This run uses the ASAP7 PDK with modified .lib files. The gates' delay, capacitance and power values were changed, so the results differ from those of the original ASAP7. The other PDK files (.lef, .gds, wire RC) are unchanged.

<file path="config.mk">
export PLATFORM = asap7
export DESIGN_NAME = mem_arbiter
export DESIGN_NICKNAME = d
export VERILOG_FILES = /design/src/rtl/mem_arbiter.sv
export SDC_FILE = /design/constraint.sdc
export NUM_CORES = 1
export LEC_CHECK = 0
export BUFFER_PORTS_ARGS = -buffer_cell BUFx2_ASAP7_75t_R
export CAP_MARGIN = 20
export CORE_ASPECT_RATIO = 1.1
export CORE_MARGIN = 2.5
export CORE_UTILIZATION = 53
export CORNER = TC
export DETAILED_ROUTE_END_ITERATION = 12
export PLACE_DENSITY = 0.89
export REMOVE_ABC_BUFFERS = 1
export SYNTH_ARGS = -nofsm -noshare
export SYNTH_HDL_FRONTEND = slang
export SYNTH_SLANG_ARGS = --single-unit
export TC_NLDM_LIB_FILES = /design/modified/asap7sc7p5t_AO_RVT_TT_nldm_211120.lib /design/modified/asap7sc7p5t_INVBUF_RVT_TT_nldm_220122.lib /design/modified/asap7sc7p5t_OA_RVT_TT_nldm_211120.lib /design/modified/asap7sc7p5t_SIMPLE_RVT_TT_nldm_211120.lib /design/modified/asap7sc7p5t_SEQ_RVT_TT_nldm_220123.lib
</file>
<file path="constraint.sdc">
# times in ps, capacitances in fF
create_clock -name clk -period 450 [get_ports clk]
set_clock_uncertainty 5 [all_clocks]
set_input_delay 22.5 -clock clk [delete_from_list [all_inputs] [get_ports clk]]
set_output_delay 22.5 -clock clk [all_outputs]
set_load 0.5 [all_outputs]
</file>
<file path="src/rtl/mem_arbiter.sv">
// Arbitrates one single-outstanding memory port between instruction fetch and data access.
// Data wins every issue slot; redirects flag the in-flight fetch so its response is dropped.
module mem_arbiter #(
    parameter int XLEN = 32
) (
    input  logic            clk,
    input  logic            rst,
    input  logic            imem_valid,
    input  logic            imem_spec,
    input  logic            imem_fence,
    input  logic [1:0]      imem_mode,
    input  logic [XLEN-1:0] imem_addr,
    output logic            imem_ready,
    output logic [XLEN-1:0] imem_rdata,
    input  logic            dmem_valid,
    input  logic [1:0]      dmem_mode,
    input  logic [XLEN-1:0] dmem_addr,
    input  logic [XLEN-1:0] dmem_wdata,
    input  logic [3:0]      dmem_wstrb,
    output logic            dmem_ready,
    output logic [XLEN-1:0] dmem_rdata,
    output logic            mem_valid,
    output logic            mem_fence,
    output logic            mem_instr,
    output logic [1:0]      mem_mode,
    output logic [XLEN-1:0] mem_addr,
    output logic [XLEN-1:0] mem_wdata,
    output logic [3:0]      mem_wstrb,
    input  logic            mem_ready,
    input  logic [XLEN-1:0] mem_rdata
);

    typedef enum logic [1:0] {IDLE, IBUSY, DBUSY} state_t;

    state_t            state_q, state_d;
    logic              ipend_q, ipend_d, ifence_q, ifence_d;
    logic [1:0]        imode_q, imode_d;
    logic [XLEN-1:0]   iaddr_q, iaddr_d;
    logic              dpend_q, dpend_d;
    logic [1:0]        dmode_q, dmode_d;
    logic [XLEN-1:0]   daddr_q, daddr_d, dwdata_q, dwdata_d;
    logic [3:0]        dwstrb_q, dwstrb_d;
    logic              discard_q, discard_d;
    logic              slot, redirect;

    always_comb begin
        state_d    = state_q;
        ipend_d    = ipend_q;
        ifence_d   = ifence_q;
        imode_d    = imode_q;
        iaddr_d    = iaddr_q;
        dpend_d    = dpend_q;
        dmode_d    = dmode_q;
        daddr_d    = daddr_q;
        dwdata_d   = dwdata_q;
        dwstrb_d   = dwstrb_q;
        discard_d  = discard_q;
        imem_ready = 1'b0;
        imem_rdata = '0;
        dmem_ready = 1'b0;
        dmem_rdata = '0;
        mem_valid  = 1'b0;
        mem_fence  = 1'b0;
        mem_instr  = 1'b0;
        mem_mode   = '0;
        mem_addr   = '0;
        mem_wdata  = '0;
        mem_wstrb  = '0;
        slot       = (state_q == IDLE) || mem_ready;
        redirect   = imem_valid && imem_spec;

        // Everything is gated by rst so a reset cycle issues and completes nothing.
        if (rst) begin
            if (state_q == DBUSY && mem_ready) begin
                dmem_ready = 1'b1;
                dmem_rdata = mem_rdata;
            end
            if (state_q == IBUSY) begin
                if (mem_ready) begin
                    discard_d = 1'b0;
                    if (!discard_q && !redirect) begin
                        imem_ready = 1'b1;
                        imem_rdata = mem_rdata;
                    end
                end else if (redirect) begin
                    discard_d = 1'b1;
                end
            end
            if (slot) state_d = IDLE;

            // Capture first; an issue below in the same cycle clears the slot again.
            if (imem_valid) begin
                ipend_d  = 1'b1;
                iaddr_d  = imem_addr;
                imode_d  = imem_mode;
                ifence_d = imem_fence;
            end
            if (dmem_valid) begin
                dpend_d  = 1'b1;
                daddr_d  = dmem_addr;
                dmode_d  = dmem_mode;
                dwdata_d = dmem_wdata;
                dwstrb_d = dmem_wstrb;
            end

            if (slot && (dmem_valid || dpend_q)) begin
                mem_valid = 1'b1;
                mem_addr  = dmem_valid ? dmem_addr  : daddr_q;
                mem_mode  = dmem_valid ? dmem_mode  : dmode_q;
                mem_wdata = dmem_valid ? dmem_wdata : dwdata_q;
                mem_wstrb = dmem_valid ? dmem_wstrb : dwstrb_q;
                dpend_d   = 1'b0;
                state_d   = DBUSY;
            end else if (slot && (imem_valid || ipend_q)) begin
                mem_valid = 1'b1;
                mem_instr = 1'b1;
                mem_addr  = imem_valid ? imem_addr  : iaddr_q;
                mem_mode  = imem_valid ? imem_mode  : imode_q;
                mem_fence = imem_valid ? imem_fence : ifence_q;
                ipend_d   = 1'b0;
                state_d   = IBUSY;
            end
        end
    end

    always_ff @(posedge clk) begin
        if (!rst) begin
            state_q   <= IDLE;
            ipend_q   <= 1'b0;
            ifence_q  <= 1'b0;
            imode_q   <= '0;
            iaddr_q   <= '0;
            dpend_q   <= 1'b0;
            dmode_q   <= '0;
            daddr_q   <= '0;
            dwdata_q  <= '0;
            dwstrb_q  <= '0;
            discard_q <= 1'b0;
        end else begin
            state_q   <= state_d;
            ipend_q   <= ipend_d;
            ifence_q  <= ifence_d;
            imode_q   <= imode_d;
            iaddr_q   <= iaddr_d;
            dpend_q   <= dpend_d;
            dmode_q   <= dmode_d;
            daddr_q   <= daddr_d;
            dwdata_q  <= dwdata_d;
            dwstrb_q  <= dwstrb_d;
            discard_q <= discard_d;
        end
    end

endmodule

</file>
<file path="asap7_excerpts/config.mk">
# From asap7/config.mk (excerpt)
# A value set with ?= is a default, which the design's own settings replace.
export DONT_USE_CELLS          = *x1p*_ASAP7* *xp*_ASAP7*
export DONT_USE_CELLS          += SDF* ICG*
export IO_PLACER_H             ?= M4
export IO_PLACER_V             ?= M5
export MIN_ROUTING_LAYER       ?= M2
export MIN_CLK_ROUTING_LAYER   ?= M4
export MAX_ROUTING_LAYER       ?= M7
</file>
<file path="asap7_excerpts/tech.lef">
# From asap7/lef/asap7_tech_1x_201209.lef (excerpt)
LAYER M1
  TYPE ROUTING ;
  DIRECTION VERTICAL ;
  PITCH 0.036 ;
  WIDTH 0.018 ;
END M1
LAYER M2
  TYPE ROUTING ;
  DIRECTION HORIZONTAL ;
  WIDTH 0.018 ;
  PITCH 0.045 0.036 ;
END M2
LAYER M3
  TYPE ROUTING ;
  DIRECTION VERTICAL ;
  PITCH 0.036 ;
  WIDTH 0.018 ;
END M3
LAYER M4
  TYPE ROUTING ;
  DIRECTION HORIZONTAL ;
  PITCH 0.048 ;
  WIDTH 0.024 ;
END M4
LAYER M5
  TYPE ROUTING ;
  DIRECTION VERTICAL ;
  PITCH 0.048 ;
  WIDTH 0.024 ;
END M5
LAYER M6
  TYPE ROUTING ;
  DIRECTION HORIZONTAL ;
  PITCH 0.064 ;
  WIDTH 0.032 ;
END M6
LAYER M7
  TYPE ROUTING ;
  DIRECTION VERTICAL ;
  PITCH 0.064 ;
  WIDTH 0.032 ;
  TYPE ROUTING ;
  DIRECTION VERTICAL ;
END M7
# From asap7/lef/asap7sc7p5t_28_R_1x_220121a.lef (excerpt)
SITE asap7sc7p5t
  CLASS CORE ;
  SIZE 0.054 BY 0.270 ;
END asap7sc7p5t
</file>
<file path="asap7_excerpts/setRC.tcl">
# From asap7/setRC.tcl (excerpt)
# Resistance in kohm and capacitance in fF, per um of wire. Final timing uses extracted values instead.
set_layer_rc -layer M2 -resistance 4.62311E-02 -capacitance 1.84542E-01
set_layer_rc -layer M3 -resistance 3.63251E-02 -capacitance 1.53955E-01
set_layer_rc -layer M4 -resistance 2.03083E-02 -capacitance 1.89434E-01
set_layer_rc -layer M5 -resistance 1.93005E-02 -capacitance 1.71593E-01
set_layer_rc -layer M6 -resistance 1.18619E-02 -capacitance 1.76146E-01
set_layer_rc -layer M7 -resistance 1.25311E-02 -capacitance 1.47030E-01
set_wire_rc -signal -resistance 3.23151E-02 -capacitance 1.73323E-01
set_wire_rc -clock -resistance 5.13971E-02 -capacitance 1.44549E-01
</file>
<file path="asap7_excerpts/modified/cells.lib">
/* modified .lib (not the original values) */
/* An excerpt, not the whole library; the values are the modified ones that the flow read. It holds,
   for a selection of cell families, the type with the most instances after synthesis (run 1). It
   also covers part of the worst setup path after synthesis (run 1). Delay tables are given for some
   arcs of that path, cut to the rows and columns near its slews and loads. Of an arc's conditions,
   only those that set its delay on the path are kept. Further tables are examples, with their first
   few index points only. Units and nominal conditions, the same in each file, are given once. Other
   cells, attributes and tables are omitted. */
/* /design/modified/asap7sc7p5t_AO_RVT_TT_nldm_211120.lib (modified) */
library (asap7sc7p5t_AO_RVT_TT_nldm_211120) {
  delay_model : table_lookup;
  capacitive_load_unit (1,ff);
  leakage_power_unit : "1pW";
  time_unit : "1ps";
  voltage_unit : "1V";
  nom_voltage : 0.7;
  lu_table_template (delay_template_7x7_x1) {
    variable_1 : input_net_transition;
    variable_2 : total_output_net_capacitance;
  }
  cell (AO21x1_ASAP7_75t_R) {
    area : 0.08748;
    pin (Y) {
      direction : output;
      function : "(A1 * A2) + (B)";
      timing () {
        related_pin : "A1";
        timing_sense : positive_unate;
        timing_type : combinational;
        cell_fall (delay_template_7x7_x1) {
          index_1 ("20, 40, 80");
          index_2 ("0.72, 1.44");
          values ( \
            "15.8777, 17.8472", \
            "19.4477, 21.4843", \
            "24.3265, 26.4493" \
          );
        }
      }
    }
    pin (A1) {
      direction : input;
      capacitance : 0.544905;
      rise_capacitance : 0.544905;
      fall_capacitance : 0.536529;
    }
    pin (A2) {
      direction : input;
      capacitance : 0.55862;
      rise_capacitance : 0.55862;
      fall_capacitance : 0.558218;
    }
    pin (B) {
      direction : input;
      capacitance : 0.559322;
      rise_capacitance : 0.55322;
      fall_capacitance : 0.559322;
    }
  }
  cell (AO32x1_ASAP7_75t_R) {
    area : 0.11664;
    leakage_power () {
      value : 80.8846;
    }
    pin (Y) {
      direction : output;
      function : "(A1 * A2 * A3) + (B1 * B2)";
      timing () {
        related_pin : "A1";
        timing_sense : positive_unate;
        timing_type : combinational;
        when : "(A2 * A3 * B1 * !B2)";
        cell_fall (delay_template_7x7_x1) {
          index_1 ("10, 20, 40, 80");
          index_2 ("0.72, 1.44");
          values ( \
            "18.156, 20.3445", \
            "19.7336, 21.9314", \
            "22.816, 25.0396", \
            "27.4552, 29.8105" \
          );
        }
      }
    }
    pin (A1) {
      direction : input;
      capacitance : 0.492351;
      rise_capacitance : 0.488541;
      fall_capacitance : 0.492351;
    }
    pin (A2) {
      direction : input;
      capacitance : 0.408535;
      rise_capacitance : 0.408535;
      fall_capacitance : 0.404918;
    }
    pin (A3) {
      direction : input;
      capacitance : 0.45602;
      rise_capacitance : 0.45602;
      fall_capacitance : 0.45183;
    }
    pin (B1) {
      direction : input;
      capacitance : 0.43419;
      rise_capacitance : 0.43419;
      fall_capacitance : 0.434176;
    }
    pin (B2) {
      direction : input;
      capacitance : 0.39311;
      rise_capacitance : 0.39311;
      fall_capacitance : 0.387565;
    }
  }
}
/* /design/modified/asap7sc7p5t_INVBUF_RVT_TT_nldm_220122.lib (modified) */
library (asap7sc7p5t_INVBUF_RVT_TT_nldm_211120) {
  lu_table_template (delay_template_7x7_x1) {
    variable_1 : input_net_transition;
    variable_2 : total_output_net_capacitance;
  }
  cell (BUFx2_ASAP7_75t_R) {
    area : 0.0729;
    leakage_power () {
      value : 152.797;
    }
    pin (Y) {
      direction : output;
      function : "A";
      timing () {
        related_pin : "A";
        timing_sense : positive_unate;
        timing_type : combinational;
        cell_fall (delay_template_7x7_x1) {
          index_1 ("5, 10, 20, 40");
          index_2 ("2.88, 5.76, 11.52");
          values ( \
            "21.7329, 27.0483, 36.8233", \
            "23.4569, 28.773, 38.5485", \
            "27.0873, 32.3357, 42.2142", \
            "33.7558, 39.0928, 48.9076" \
          );
        }
      }
    }
    pin (A) {
      direction : input;
      capacitance : 0.710591;
      rise_capacitance : 0.710591;
      fall_capacitance : 0.710526;
    }
  }
  cell (INVx1_ASAP7_75t_R) {
    area : 0.04374;
    leakage_power () {
      value : 32.23;
    }
    pin (Y) {
      direction : output;
      function : "!A";
      timing () {
        related_pin : "A";
        timing_sense : negative_unate;
        timing_type : combinational;
        cell_rise (delay_template_7x7_x1) {
          index_1 ("5, 10, 20");
          index_2 ("0.72, 1.44, 2.88");
          values ( \
            "4.3515, 6.19999, 9.81256", \
            "5.4806, 7.31802, 10.9071", \
            "7.30372, 9.61922, 13.3337" \
          );
        }
      }
    }
    pin (A) {
      direction : input;
      capacitance : 0.719116;
      rise_capacitance : 0.719116;
      fall_capacitance : 0.718791;
    }
  }
}
/* /design/modified/asap7sc7p5t_OA_RVT_TT_nldm_211120.lib (modified) */
library (asap7sc7p5t_OA_RVT_TT_nldm_211120) {
  lu_table_template (delay_template_7x7_x1) {
    variable_1 : input_net_transition;
    variable_2 : total_output_net_capacitance;
  }
  power_lut_template (power_template_7x7_x1) {
    variable_1 : input_transition_time;
    variable_2 : total_output_net_capacitance;
  }
  cell (OA21x2_ASAP7_75t_R) {
    area : 0.10206;
    leakage_power () {
      value : 186.713;
    }
    pin (Y) {
      direction : output;
      function : "(A1 * B) + (A2 * B)";
      timing () {
        related_pin : "A1";
        timing_sense : positive_unate;
        timing_type : combinational;
        cell_rise (delay_template_7x7_x1) {
          index_1 ("5, 10, 20");
          index_2 ("1.44, 2.88");
          values ( \
            "11.9899, 14.0862", \
            "12.8544, 14.9493", \
            "14.7361, 16.7992" \
          );
        }
      }
      internal_power () {
        related_pin : "B";
        when : "(!A1 * A2)";
        rise_power (power_template_7x7_x1) {
          index_1 ("5, 10, 20");
          index_2 ("1.44, 2.88");
          values ( \
            "0.19566, 0.205116", \
            "0.191489, 0.200659", \
            "0.186775, 0.191021" \
          );
        }
      }
    }
    pin (A1) {
      direction : input;
      capacitance : 0.687808;
      rise_capacitance : 0.67846;
      fall_capacitance : 0.687808;
    }
    pin (A2) {
      direction : input;
      capacitance : 0.725265;
      rise_capacitance : 0.724066;
      fall_capacitance : 0.725265;
    }
    pin (B) {
      direction : input;
      capacitance : 0.710091;
      rise_capacitance : 0.710091;
      fall_capacitance : 0.700738;
    }
  }
}
/* /design/modified/asap7sc7p5t_SIMPLE_RVT_TT_nldm_211120.lib (modified) */
library (asap7sc7p5t_SIMPLE_RVT_TT_nldm_211120) {
  lu_table_template (delay_template_7x7_x1) {
    variable_1 : input_net_transition;
    variable_2 : total_output_net_capacitance;
  }
  power_lut_template (power_template_7x7_x1) {
    variable_1 : input_transition_time;
    variable_2 : total_output_net_capacitance;
  }
  cell (AND2x2_ASAP7_75t_R) {
    area : 0.08748;
    leakage_power () {
      value : 110.842;
    }
    pin (Y) {
      direction : output;
      function : "(A * B)";
      timing () {
        related_pin : "A";
        timing_sense : positive_unate;
        timing_type : combinational;
        cell_rise (delay_template_7x7_x1) {
          index_1 ("5, 10");
          index_2 ("1.44, 2.88");
          values ( \
            "11.3805, 13.4791", \
            "12.0899, 14.1822" \
          );
        }
      }
      internal_power () {
        related_pin : "B";
        rise_power (power_template_7x7_x1) {
          index_1 ("5, 10");
          index_2 ("1.44, 2.88");
          values ( \
            "0.124319, 0.129947", \
            "0.121918, 0.127484" \
          );
        }
      }
    }
    pin (A) {
      direction : input;
      capacitance : 0.570325;
      rise_capacitance : 0.570325;
      fall_capacitance : 0.554722;
    }
    pin (B) {
      direction : input;
      capacitance : 0.62106;
      rise_capacitance : 0.620709;
      fall_capacitance : 0.62106;
    }
  }
  cell (NAND3x1_ASAP7_75t_R) {
    area : 0.16038;
    leakage_power () {
      value : 101.778;
    }
    pin (Y) {
      direction : output;
      function : "(!A) + (!B) + (!C)";
      timing () {
        related_pin : "A";
        timing_sense : negative_unate;
        timing_type : combinational;
        cell_rise (delay_template_7x7_x1) {
          index_1 ("5, 10");
          index_2 ("0.72, 1.44, 2.88");
          values ( \
            "5.92899, 7.87632, 11.5078", \
            "6.92856, 8.88703, 12.5284" \
          );
        }
      }
    }
    pin (A) {
      direction : input;
      capacitance : 1.33239;
      rise_capacitance : 1.33126;
      fall_capacitance : 1.33239;
    }
    pin (B) {
      direction : input;
      capacitance : 1.29814;
      rise_capacitance : 1.29814;
      fall_capacitance : 1.24339;
    }
    pin (C) {
      direction : input;
      capacitance : 1.24424;
      rise_capacitance : 1.24424;
      fall_capacitance : 1.18431;
    }
  }
  cell (NOR2x1_ASAP7_75t_R) {
    area : 0.08748;
    leakage_power () {
      value : 54.1614;
    }
    pin (Y) {
      direction : output;
      function : "(!A * !B)";
      timing () {
        related_pin : "A";
        timing_sense : negative_unate;
        timing_type : combinational;
        cell_rise (delay_template_7x7_x1) {
          index_1 ("5, 10");
          index_2 ("0.72, 1.44, 2.88");
          values ( \
            "7.59685, 9.89336, 14.4175", \
            "8.8276, 11.1422, 15.6899" \
          );
        }
      }
    }
    pin (A) {
      direction : input;
      capacitance : 1.06144;
      rise_capacitance : 1.02157;
      fall_capacitance : 1.06144;
    }
    pin (B) {
      direction : input;
      capacitance : 1.07821;
      rise_capacitance : 1.07821;
      fall_capacitance : 1.07559;
    }
  }
  cell (OR3x1_ASAP7_75t_R) {
    area : 0.08748;
    leakage_power () {
      value : 104.714;
    }
    pin (Y) {
      direction : output;
      function : "(A) + (B) + (C)";
      timing () {
        related_pin : "A";
        timing_sense : positive_unate;
        timing_type : combinational;
        cell_rise (delay_template_7x7_x1) {
          index_1 ("5, 10");
          index_2 ("0.72, 1.44, 2.88");
          values ( \
            "8.7811, 10.8009, 14.6393", \
            "9.88706, 11.903, 15.7475" \
          );
        }
      }
    }
    pin (A) {
      direction : input;
      capacitance : 0.792622;
      rise_capacitance : 0.792622;
      fall_capacitance : 0.789812;
    }
    pin (B) {
      direction : input;
      capacitance : 0.741103;
      rise_capacitance : 0.725936;
      fall_capacitance : 0.741103;
    }
    pin (C) {
      direction : input;
      capacitance : 0.741486;
      rise_capacitance : 0.724904;
      fall_capacitance : 0.741486;
    }
  }
}
/* /design/modified/asap7sc7p5t_SEQ_RVT_TT_nldm_220123.lib (modified) */
library (asap7sc7p5t_SEQ_RVT_TT_nldm_220123) {
  lu_table_template (delay_template_7x7) {
    variable_1 : input_net_transition;
    variable_2 : total_output_net_capacitance;
  }
  power_lut_template (passive_power_template_7x1) {
    variable_1 : input_transition_time;
  }
  cell (DFFHQNx1_ASAP7_75t_R) {
    area : 0.2916;
    leakage_power () {
      value : 206.763;
    }
    pin (QN) {
      direction : output;
      function : "IQN";
      timing () {
        related_pin : "CLK";
        timing_sense : non_unate;
        timing_type : rising_edge;
        cell_fall (delay_template_7x7) {
          index_1 ("5, 10");
          index_2 ("2.88, 5.76");
          values ( \
            "44.2087, 53.5284", \
            "45.5123, 54.8324" \
          );
        }
      }
    }
    pin (CLK) {
      direction : input;
      capacitance : 0.626652;
      rise_capacitance : 0.626296;
      fall_capacitance : 0.626652;
      internal_power () {
        when : "(!D * !QN)";
        fall_power (passive_power_template_7x1) {
          index_1 ("5, 10, 20");
          values ( \
            "0.573837, 0.570405, 0.564506" \
          );
        }
      }
    }
    pin (D) {
      direction : input;
      capacitance : 0.737645;
      rise_capacitance : 0.737645;
      fall_capacitance : 0.733532;
    }
    ff (IQN,IQNN) {
      clocked_on : "CLK";
      next_state : "!D";
    }
  }
}
</file>
(results with the modified .lib)
Cells and area after synthesis (run 1), for the excerpt's cell types.
Instances and area: AND2x2 (count 205, area 17.933 um^2); DFFHQNx1 (count 110, area 32.076 um^2); OA21x2 (count 109, area 11.125 um^2); NOR2x1 (count 107, area 9.360 um^2); BUFx2 (count 37, area 2.697 um^2); AO32x1 (count 34, area 3.966 um^2); INVx1 (count 7, area 0.306 um^2); NAND3x1 (count 1, area 0.160 um^2); AO21x1 (count 1, area 0.087 um^2); OR3x1 (count 1, area 0.087 um^2); other types (9) (count 32, area 3.397 um^2); total (count 644, area 81.196 um^2).

Slew, load and delay along the worst setup path after synthesis (run 1). Ideal clock, no wire load.

Kind: flip-flop to output port. Launch clock arrival: 0.0 ps.

Arcs: DFFHQNx1 (arc CLK to QN, transitions rise to fall, input slew 0.0 ps, fanout 5, load capacitance 3.72 fF, cell delay 45.6 ps, arrival at the output 45.6 ps); AO21x1 (arc A1 to Y, transitions fall to fall, input slew 30.2 ps, fanout 2, load capacitance 1.41 fF, cell delay 19.6 ps, arrival at the output 65.2 ps); BUFx2 (arc A to Y, transitions fall to fall, input slew 9.6 ps, fanout 10, load capacitance 7.54 fF, cell delay 31.6 ps, arrival at the output 96.9 ps); BUFx2 (arc A to Y, transitions fall to fall, input slew 29.7 ps, fanout 10, load capacitance 4.92 fF, cell delay 34.1 ps, arrival at the output 131.0 ps); AO32x1 (arc A1 to Y, transitions fall to fall, input slew 21.5 ps, fanout 1, load capacitance 0.50 fF, cell delay 19.3 ps, arrival at the output 150.3 ps).

Data arrival time: 150.3 ps. Data required time: 422.5 ps. Path slack: 272.2 ps.

(results with the modified .lib)
==> flow_summary.ini, run 1 <==
[logic_synthesis]
synth.area.top_cells = DFFHQNx1 40%, AND2x2 22%, OA21x2 14%
synth_cell_types = 19
synth.top_cell.area_share_pct = 39.50
ys_warn_count = 1
synth_top_area_cell = DFFHQNx1
ys_seq_area_share_pct = 39.50
netlist_instances = 644
netlist_area_um2 = 81.20
ys_ff_latch = 110
avgSynthCellArea_um2 = 0.1261

[timing]
slew_violations = 0
fin_crit_ps = 311.5
fin_crit_sh_pct = 69.23
setup_slack_ps = 138.5
grt_setup_unrepaired = no
worst_pin_slew_ps = 153.8
fin_tns_setup_ps = 0
fmax_ghz = 3.210
hold_viol = 0
setup_viol = 0
max-slew-margin-rel_pct = 51.93

[layout]
fillers = 564
final_cells = 1332
syn2layout_area_growth_pct = 57.39
n_antenna_cell = 0
finalCoreUtilization_pct = 85.94
nets = 1376
drive_gt1_share_pct = 78.27

[critical_path]
cp-end-kind = primary output
worstReg2RegEnd = state_q[1]
rr_startpoint = state_q[0]
r2r_slack_ps = 253
ff2ff_path_depth = 4
crit_type = flop to primary output
cp_data_required_time_ps = 423
crit_path_start_kind = flop
arrival_ps = 284
path_max_fanout = 72

[floorplanning]
num_io_pins = 282
core_um2 = 148.7
num_rows = 47
die_w_um = 16.80
dieArea_um2 = 302.1
die_h_um = 17.98
start_util_pct = 54.60

[clock_network]
clk_latency_ps = 74
htree_levels = 3
cts.clk_slew.worst_paths_ps = 38
cts_root_buf = BUFx4
cts_resized = 0
cts_tree = built
numCtsBuffers = 9
clock_path_buffers = 2
cts_sinks = 110

[place]
pre_cts_ws_ps = 163.1
dpl.hpwl_um = 1871
io_buffers = 281
gp_congestion = 0.5778
placed_cells = 969

[route]
via_count = 8633
detail_route.wl_per_cell_um = 2.471
ant_nets = 0
drt_iter0_drc = 254
firstDrtPassIters = 6
drt_wl_total_um = 3291
drc = 0
viasPerCell = 6.481

[worst_hold_path]
hold_class = input pin to flop
min_to = iaddr_q[21]
hold_path_depth = 5
hp-start = imem_addr[21]

[status]
status = completed

[job]
drv_cap = 0

[power]
ir_drop_v = 0.002559
cellLeakagePower_nw = 122.8
power.density_nw_per_um2 = 5190
p_total_mw = 0.6633

[global_route]
grt_remaining_overflow = 0
grt_pass1_vias = 7280
track_usage_pct = 10.82
grt_pass1_wl_um = 4103
grt_start_max_net_pins = 79
sequential cells by signal, summed over array words and instances, names as in the netlist:
name / flops
ipend_q: 1
dmode_q: 2
dpend_q: 1
state_q: 2
iaddr_q: 32
dwstrb_q: 4
discard_q: 1
imode_q: 2
dwdata_q: 32
ifence_q: 1
daddr_q: 32
power by group:
part | leakage [nW] | switching (mW) | internal (mW)
clock network | 1.83 | 0.131 | 0.0391
registers | 22.3 | 0.00871 | 0.304
logic | 98.7 | 0.0878 | 0.0926
total | 123 | 0.228 | 0.435
metrics by stage:
stage | hold slack [ps] | instance area, um2
finish | 3.365 | 127.8
CTS | -36.09 | 117.2
detailed placement | 41.90 | 100.4
floorplan | 17.41 | 76.46
global placement | 41.59 | 100.4
global route | -0.4848 | 127.8
layout make-up:
| class | count | area, um2 | share of cell area, % |
|---|---|---|---|
| clock buffers | 10 | 1.035 | 0.8100 |
| clock inverters | 6 | 1.035 | 0.8100 |
| inverters | 7 | 0.3062 | 0.2396 |
| multi-input cells | 471 | 44.08 | 34.49 |
| flip-flops and latches | 110 | 32.08 | 25.10 |
| well taps | 94 | 2.741 | 2.145 |
| repair buffers | 634 | 46.52 | 36.41 |
worst max-delay path by stage:
stage                   endpoint  startpoint  cells after the start
global placement     mem_addr[2]  dmem_valid                      6
CTS                  mem_addr[5]  state_q[0]                      4
global route        mem_addr[26]  dmem_valid                      7
floorplan            mem_addr[0]  state_q[0]                      3
finish              mem_addr[23]  state_q[0]                      4
detailed placement   mem_addr[3]  dmem_valid                      6
timing repair:
| action | CTS | global route |
|---|---|---|
| hold buffers | 201 | 146 |
| setup buffers | 0 | 0 |
| endpoints found under the hold margin | 109 | 47 |
cell usage in the layout, fill, tap and decap left out, drive strengths merged:
cell	netlist	final
CKINVDC	0	2
AND4	3	3
AO21	1	1
OA211	5	5
NAND2	1	1
AND3	3	3
OA21	109	109
NAND3	1	1
INV	7	11
BUF	56	644
AO32	34	34
OR3	1	1
AND2	205	205
NOR2	107	107
OAI21	1	1
DFFHQN	110	110
Yosys cell counts (all sizes together):
master and number:
NAND3 1, AND4 3, OAI21 1, BUF 56, OA21 109, OA211 5, NAND2 1, AO21 1
INV 7, DFFHQN 110, AND3 3, AO32 34, AND2 205, OR3 1, NOR2 107
cell families (layout without fill, tap and decap cells):
kind of cell / count (synthesis) / count (layout) / share of synthesized area (%)
buffers and inverters: 63 / 657 / 6.213
and+or+nand+nor: 321 / 321 / 34.73
AOI/OAI and AO/OA: 150 / 150 / 19.55
DFF: 110 / 110 / 39.50
layer usage:
layer | wire (um) | track usage (%) | vias up
M7 | 0 | 0 | -
M6 | 0 | 0 | 0
M1 | - | - | 3284
M4 | 407 | 5.920 | 224
M2 | 922 | 18.74 | 4366
M5 | 292 | 6.542 | 0
M3 | 1669 | 21.90 | 759
worst max-delay path, cell delays in order, from the launching register on:
cell and delay, ps:
DFFHQNx1 57, AO21x1 19, OA21x2 63, AO32x1 31, BUFx2 20
Note: power is estimated with default switching activity, not from simulation.
==> run 2: changes to the inputs <==
--- a/config.mk
+++ b/config.mk
@@ -5,14 +5,15 @@
 export SDC_FILE = /design/constraint.sdc
 export NUM_CORES = 1
 export LEC_CHECK = 0
+export ABC_AREA = 1
 export BUFFER_PORTS_ARGS = -buffer_cell BUFx2_ASAP7_75t_R
 export CAP_MARGIN = 20
 export CORE_ASPECT_RATIO = 1.1
 export CORE_MARGIN = 2.5
-export CORE_UTILIZATION = 53
+export CORE_UTILIZATION = 51
 export CORNER = TC
 export DETAILED_ROUTE_END_ITERATION = 12
-export PLACE_DENSITY = 0.89
+export PLACE_DENSITY = 0.84
 export REMOVE_ABC_BUFFERS = 1
 export SYNTH_ARGS = -nofsm -noshare
 export SYNTH_HDL_FRONTEND = slang
==> constraint.sdc (replaced) <==
# times in ps, capacitances in fF
create_clock -name clk -period 317 [get_ports clk]
set_clock_uncertainty 5 [all_clocks]
set_input_delay 15.85 -clock clk [delete_from_list [all_inputs] [get_ports clk]]
set_output_delay 15.85 -clock clk [all_outputs]
set_load 0.5 [all_outputs]
(results with the modified .lib)
==> run 2 against run 1 <==
The run now ends with hold timing, setup timing unresolved. Sequential power is 42% higher. Cell count rose by 11%. Clock power grew 55%. Register-to-register slack worse by 120 ps. Combinational power increased by 70%. Routed wire length is 2.9% higher. Count of clock-buffer cells in the layout increased by 1. Worst setup slack worse by 150 ps. Die area rose by 15%. First-iteration DRC count fell by 22%. Global-route usage fell by 1.1 points.
==> flow_summary.ini, run 2 <==
[layout]
top_regs = daddr_q x32, dwdata_q x32, iaddr_q x32
nets = 1518
finalCoreUtilization_pct = 79.35
syn2layout_area_growth_pct = 52.52
fillers = 717
drive_gt1_share_pct = 58.33
layout_common_cells = 659 x BUFx2, 138 x NAND2x1, 110 x DFFHQNx1, 108 x AND2x2, 72 x AND3x1
final_common_cell = BUFx2
n_antenna_cell = 0

[logic_synthesis]
netlist_instances = 758
synthFlopType = DFFHQNx1
synth_cell_types = 23
yosysMostFrequentCell = NAND2x1
avgSynthCellArea_um2 = 0.1244
synth_top_area_cell = DFFHQNx1
synth.top_cell.area_share_pct = 34.02
ys_warn_count = 1
synth_async_sr_flop_share_pct = 0
ys_seq_area_share_pct = 34.02
netlist_area_um2 = 94.27
synth_commonest_cells = 138 x NAND2x1, 110 x DFFHQNx1, 108 x AND2x2
ys_ff_latch = 110
synth.area.top_cells = DFFHQNx1 34%, NAND2x1 13%, NAND3x1 12%

[route]
viasPerCell = 6.371
drc = 0
drt_iter0_drc = 199
detail_route.wl_per_cell_um = 2.282
drt_wl_total_um = 3386
firstDrtPassIters = 6
ant_nets = 0
via_count = 9455

[floorplanning]
num_rows = 52
dieArea_um2 = 345.9
die_w_um = 17.96
die_h_um = 19.26
core_um2 = 181.2
num_io_pins = 282
start_util_pct = 52.03

[clock_network]
clk_latency_ps = 75
cts_tree = built
cts_root_buf = BUFx4
cts.clk_slew.worst_paths_ps = 39
cts_sinks = 110
htree_levels = 3
numCtsBuffers = 9
clock_path_buffers = 2

[global_route]
grt_pass1_wl_um = 4268
grt_remaining_overflow = 0
grt_start_max_net_pins = 112
grt_pass1_vias = 7865
track_usage_pct = 9.672

[worst_hold_path]
hold_class = input pin to flop

[job]
drv_cap = 0

[critical_path]
cp-end-kind = primary output
crit_path_start_kind = input pin
crit_type = input pin to primary output
path_max_fanout = 111
arrival_ps = 304
critPathMaxStageDelay_ps = 60
cp_data_required_time_ps = 296
crit_family = buffers and inverters
path_cells = BUFx4, BUFx24, NAND3x1, NAND2x1, BUFx2
slowest_stage = BUFx24
critPathBufInv = 3

[place]
io_buffers = 281
dpl.hpwl_um = 1961
gp_congestion = 0.5317

[status]
status = finished, violations left
violations = hold timing, setup timing

[timing]
fin_crit_ps = 325.0
fmax_ghz = 3.077
fin_hold_ws_ps = -0.4238
setup_slack_ps = -7.958
fin_crit_sh_pct = 102.5
hold_viol = 1
worst_pin_slew_ps = 294.9
setup_viol = 12
slew_violations = 0
max-slew-margin-rel_pct = 7.848

[power]
power.density_nw_per_um2 = 7049
ir_drop_v = 0.003300
cellLeakagePower_nw = 126.7
run 2: changes by cell type after synthesis, moves of 34 or more:
cell	previous run	this run
NAND2x1	1	138
OA21x2	109	2
AND2x2	205	108
NOR2x1	107	37
AND3x1	3	72
NAND3x1	1	68
AO21x1	1	39
AOI21x1	0	36
AO32x1	34	0
run 2: cells by family (layout without fill, tap and decap cells):
kind of cell	Yosys count	in the layout	share of synthesized area (%)
flip-flops	110	110	34.02
AND/OR/NAND/NOR	429	430	45.34
buffers and inverters	106	727	7.826
AO/OA/AOI/OAI	113	113	12.81
run 2: what timing repair did:
action                     in CTS  in global routing
setup buffers                   2                  0
pin swaps                       0                  0
hold endpoints to repair      110                 76
resized for setup               2                  1
hold buffers                  222                157
setup endpoints to repair      34                  2
cloned                          1                  0
run 2: final timing paths:
kind	slack [ps]	end	startpoint	depth (start not counted)
hold reg to reg	39	daddr_q[15]	daddr_q[15]	2
setup / recovery	-8	mem_addr[12]	rst	5
setup reg to reg	137	state_q[0]	state_q[0]	4
hold / removal	-0.4	state_q[0]	mem_ready	6
run 2: per-stage QoR:
| step | instance area, um2 | std cells | power, mW | setup slack, ps | setup TNS (ps) |
|---|---|---|---|---|---|
| 5_1_grt | 143.8 | 1484 | 1.035 | -14.88 | -139.2 |
| 3_5_place_dp | 113.5 | 1086 | 0.6793 | 71.90 | 0 |
| 2_1_floorplan | 88.81 | 694 | 0.5849 | 87.22 | 0 |
| 3_3_place_gp | 113.5 | 1086 | 0.6775 | 71.29 | 0 |
| 6_report | 143.8 | 1484 | 1.013 | -7.958 | -65.34 |
| 4_1_cts | 132.2 | 1327 | 0.9700 | 16.11 | 0 |
run 2: worst min-delay path, cell delays in order:
cell	delay [ps]
BUFx2	15
BUFx2	20
BUFx2	22
INVx1	6
NAND2x1	6
AOI211x1	10
run 2: power breakdown:
part	total, mW	internal (mW)	switching, mW
clock	0.264	0.0776	0.186
combinational	0.307	0.132	0.175
sequential	0.442	0.431	0.0117
total	1.01	0.640	0.373
run 2: per-layer routing:
metal	up-vias	wire, um	global-route usage (%)
M1	3664	-	-
M2	4883	1039	18.62
M3	773	1605	17.81
M4	135	588	8.203
M5	0	152	3.135
M6	0	0	0
M7	-	0	0
run 2: layout make-up:
cell class              instances  area, um2  share of cell area, %
multi-input cells             543      55.10                  38.32
repair buffers                669      49.53                  34.45
flip-flops and latches        110      32.08                  22.31
well taps                     104      3.033                  2.109
inverters                      42      1.910                  1.328
clock buffers                  11      1.429                 0.9937
clock inverters                 5     0.7144                 0.4969
==> run 3: changes to the inputs <==
--- a/config.mk
+++ b/config.mk
@@ -10,10 +10,10 @@
 export CAP_MARGIN = 20
 export CORE_ASPECT_RATIO = 1.1
 export CORE_MARGIN = 2.5
-export CORE_UTILIZATION = 51
+export CORE_UTILIZATION = 55
 export CORNER = TC
 export DETAILED_ROUTE_END_ITERATION = 12
-export PLACE_DENSITY = 0.84
+export PLACE_DENSITY = 0.9
 export REMOVE_ABC_BUFFERS = 1
 export SYNTH_ARGS = -nofsm -noshare
 export SYNTH_HDL_FRONTEND = slang
==> constraint.sdc (replaced) <==
# times in ps, capacitances in fF
create_clock -name clk -period 415 [get_ports clk]
set_clock_uncertainty 5 [all_clocks]
set_input_delay 20.75 -clock clk [delete_from_list [all_inputs] [get_ports clk]]
set_output_delay 20.75 -clock clk [all_outputs]
set_load 0.5 [all_outputs]
(results with the modified .lib)
==> run 3 against run 2 <==
The run now ends clean. Routed wire length is 6.1% higher. Design area is 1.7% lower. Via count is 1.7% higher. Sequential power is 23% lower. Critical path type is now flop to primary output. Critical endpoint is now mem_addr[27]. Largest power group unchanged.
==> flow_summary.ini, run 3 (synthesized netlist as in run 2, its figures left out) <==
[floorplanning]
die_w_um = 17.48
num_io_pins = 282
num_rows = 50
die_h_um = 18.73
start_util_pct = 56.23
core_um2 = 167.7
dieArea_um2 = 327.4

[critical_path]
cp-end-kind = primary output
cp_data_required_time_ps = 389
path_max_fanout = 27
arrival_ps = 329
crit_type = flop to primary output
r2r_slack_ps = 194
crit_path_start_kind = flop

[power]
power.density_nw_per_um2 = 5547
p_total_mw = 0.7842
cellLeakagePower_nw = 122.1
ir_drop_v = 0.002543

[place]
io_buffers = 281
gp_congestion = 0.5516
dpl.hpwl_um = 1945
place_area_um2 = 113.2
pre_cts_ws_ps = 112.2

[layout]
top_regs = daddr_q x32, dwdata_q x32, iaddr_q x32
nets = 1482
layout_common_cells = 626 x BUFx2, 138 x NAND2x1, 110 x DFFHQNx1, 108 x AND2x2, 72 x AND3x1
drive_gt1_share_pct = 57.14
n_antenna_cell = 0
design_area_um2 = 141.4
syn2layout_area_growth_pct = 49.97
fillers = 596
final_common_cell = BUFx2

[global_route]
grt_pass1_wl_um = 4386
track_usage_pct = 10.57
grt_remaining_overflow = 0
grt_pass1_vias = 8196
grt_start_max_net_pins = 119

[timing]
slew_violations = 0
max-slew-margin-rel_pct = 18.78
fin_tns_setup_ps = 0
fin_crit_sh_pct = 85.53
worst_pin_slew_ps = 259.9
fmax_ghz = 2.817
fin_crit_ps = 354.9
setup_slack_ps = 60.07
fin_hold_ws_ps = 0.4002
setup_viol = 0
hold_viol = 0
grt_setup_unrepaired = no

[clock_network]
htree_levels = 3
cts_root_buf = BUFx4
cts.clk_slew.worst_paths_ps = 43
clock_path_buffers = 2
numCtsBuffers = 9
cts_sinks = 110
clk_latency_ps = 76
cts_resized = 0
cts_tree = built

[route]
ant_nets = 0
via_count = 9617
viasPerCell = 6.660
firstDrtPassIters = 4
drt_iter0_drc = 255
drc = 0
detail_route.wl_per_cell_um = 2.488
drt_wl_total_um = 3592

[status]
status = completed

[job]
drv_cap = 0

[worst_hold_path]
hold_class = input pin to flop
==> run 3: cell count changes in the layout (fill, tap and decap cells not counted), sizes merged <==
cell / delta
INV: -3
CKINVDC: +3
NOR2: -1
BUF: -35
==> run 3: metal layers <==
| layer | share of wire [%] | up-vias | global-route usage (%) | wire length [um] |
|---|---|---|---|---|
| M7 | 0.084 | - | 0 | 3 |
| M6 | 0 | 2 | 0 | 0 |
| M5 | 5.1 | 2 | 3.496 | 182 |
| M4 | 18 | 157 | 7.988 | 658 |
| M3 | 47 | 991 | 20.32 | 1671 |
| M2 | 30 | 4873 | 20.12 | 1075 |
| M1 | - | 3592 | - | - |
==> run 3: final cells by class <==
type / instances / area, um2 / share of cell area [%]
repair buffers: 634 / 46.73 / 33.05
multi-input cells: 542 / 54.82 / 38.77
clock inverters: 5 / 1.458 / 1.031
flip-flops and latches: 110 / 32.08 / 22.69
inverters: 42 / 1.910 / 1.351
well taps: 100 / 2.916 / 2.062
clock buffers: 11 / 1.473 / 1.042
==> run 3: report_power, final <==
part           internal (mW)  switching (mW)
sequential             0.329         0.00972
combinational         0.0970           0.133
clock                 0.0622           0.153
==> run 3: path summary, 6_finish.rpt <==
check,from,to,cells after the start
worst min-delay path,dmem_valid,daddr_q[31],3
worst max register to register,state_q[1],state_q[0],4
worst max-delay path,state_q[0],mem_addr[27],6
worst min register to register,iaddr_q[3],iaddr_q[3],3
==> run 3: per-stage QoR <==
stage / utilization (%) / std cells
2_1_floorplan: - / 694
5_1_grt: 84.32 / 1444
3_3_place_gp: 67.49 / 1081
6_report: 84.32 / 1444
4_1_cts: 78.80 / 1317
3_5_place_dp: 67.49 / 1081
==> run 3: worst max-delay path, stage by stage (launching register included) <==
cell and delay, ps:
DFFHQNx1 54, AOI21x1 26, NOR2x2 54, BUFx6f 56, NAND3x1 15, NAND2x1 8, BUFx2 19
==> run 3: timing repair <==
item                                    CTS  global route
endpoints found under the hold margin   110            44
setup buffers                             0             0
endpoints found under the setup margin    0             0
hold buffers                            220           127
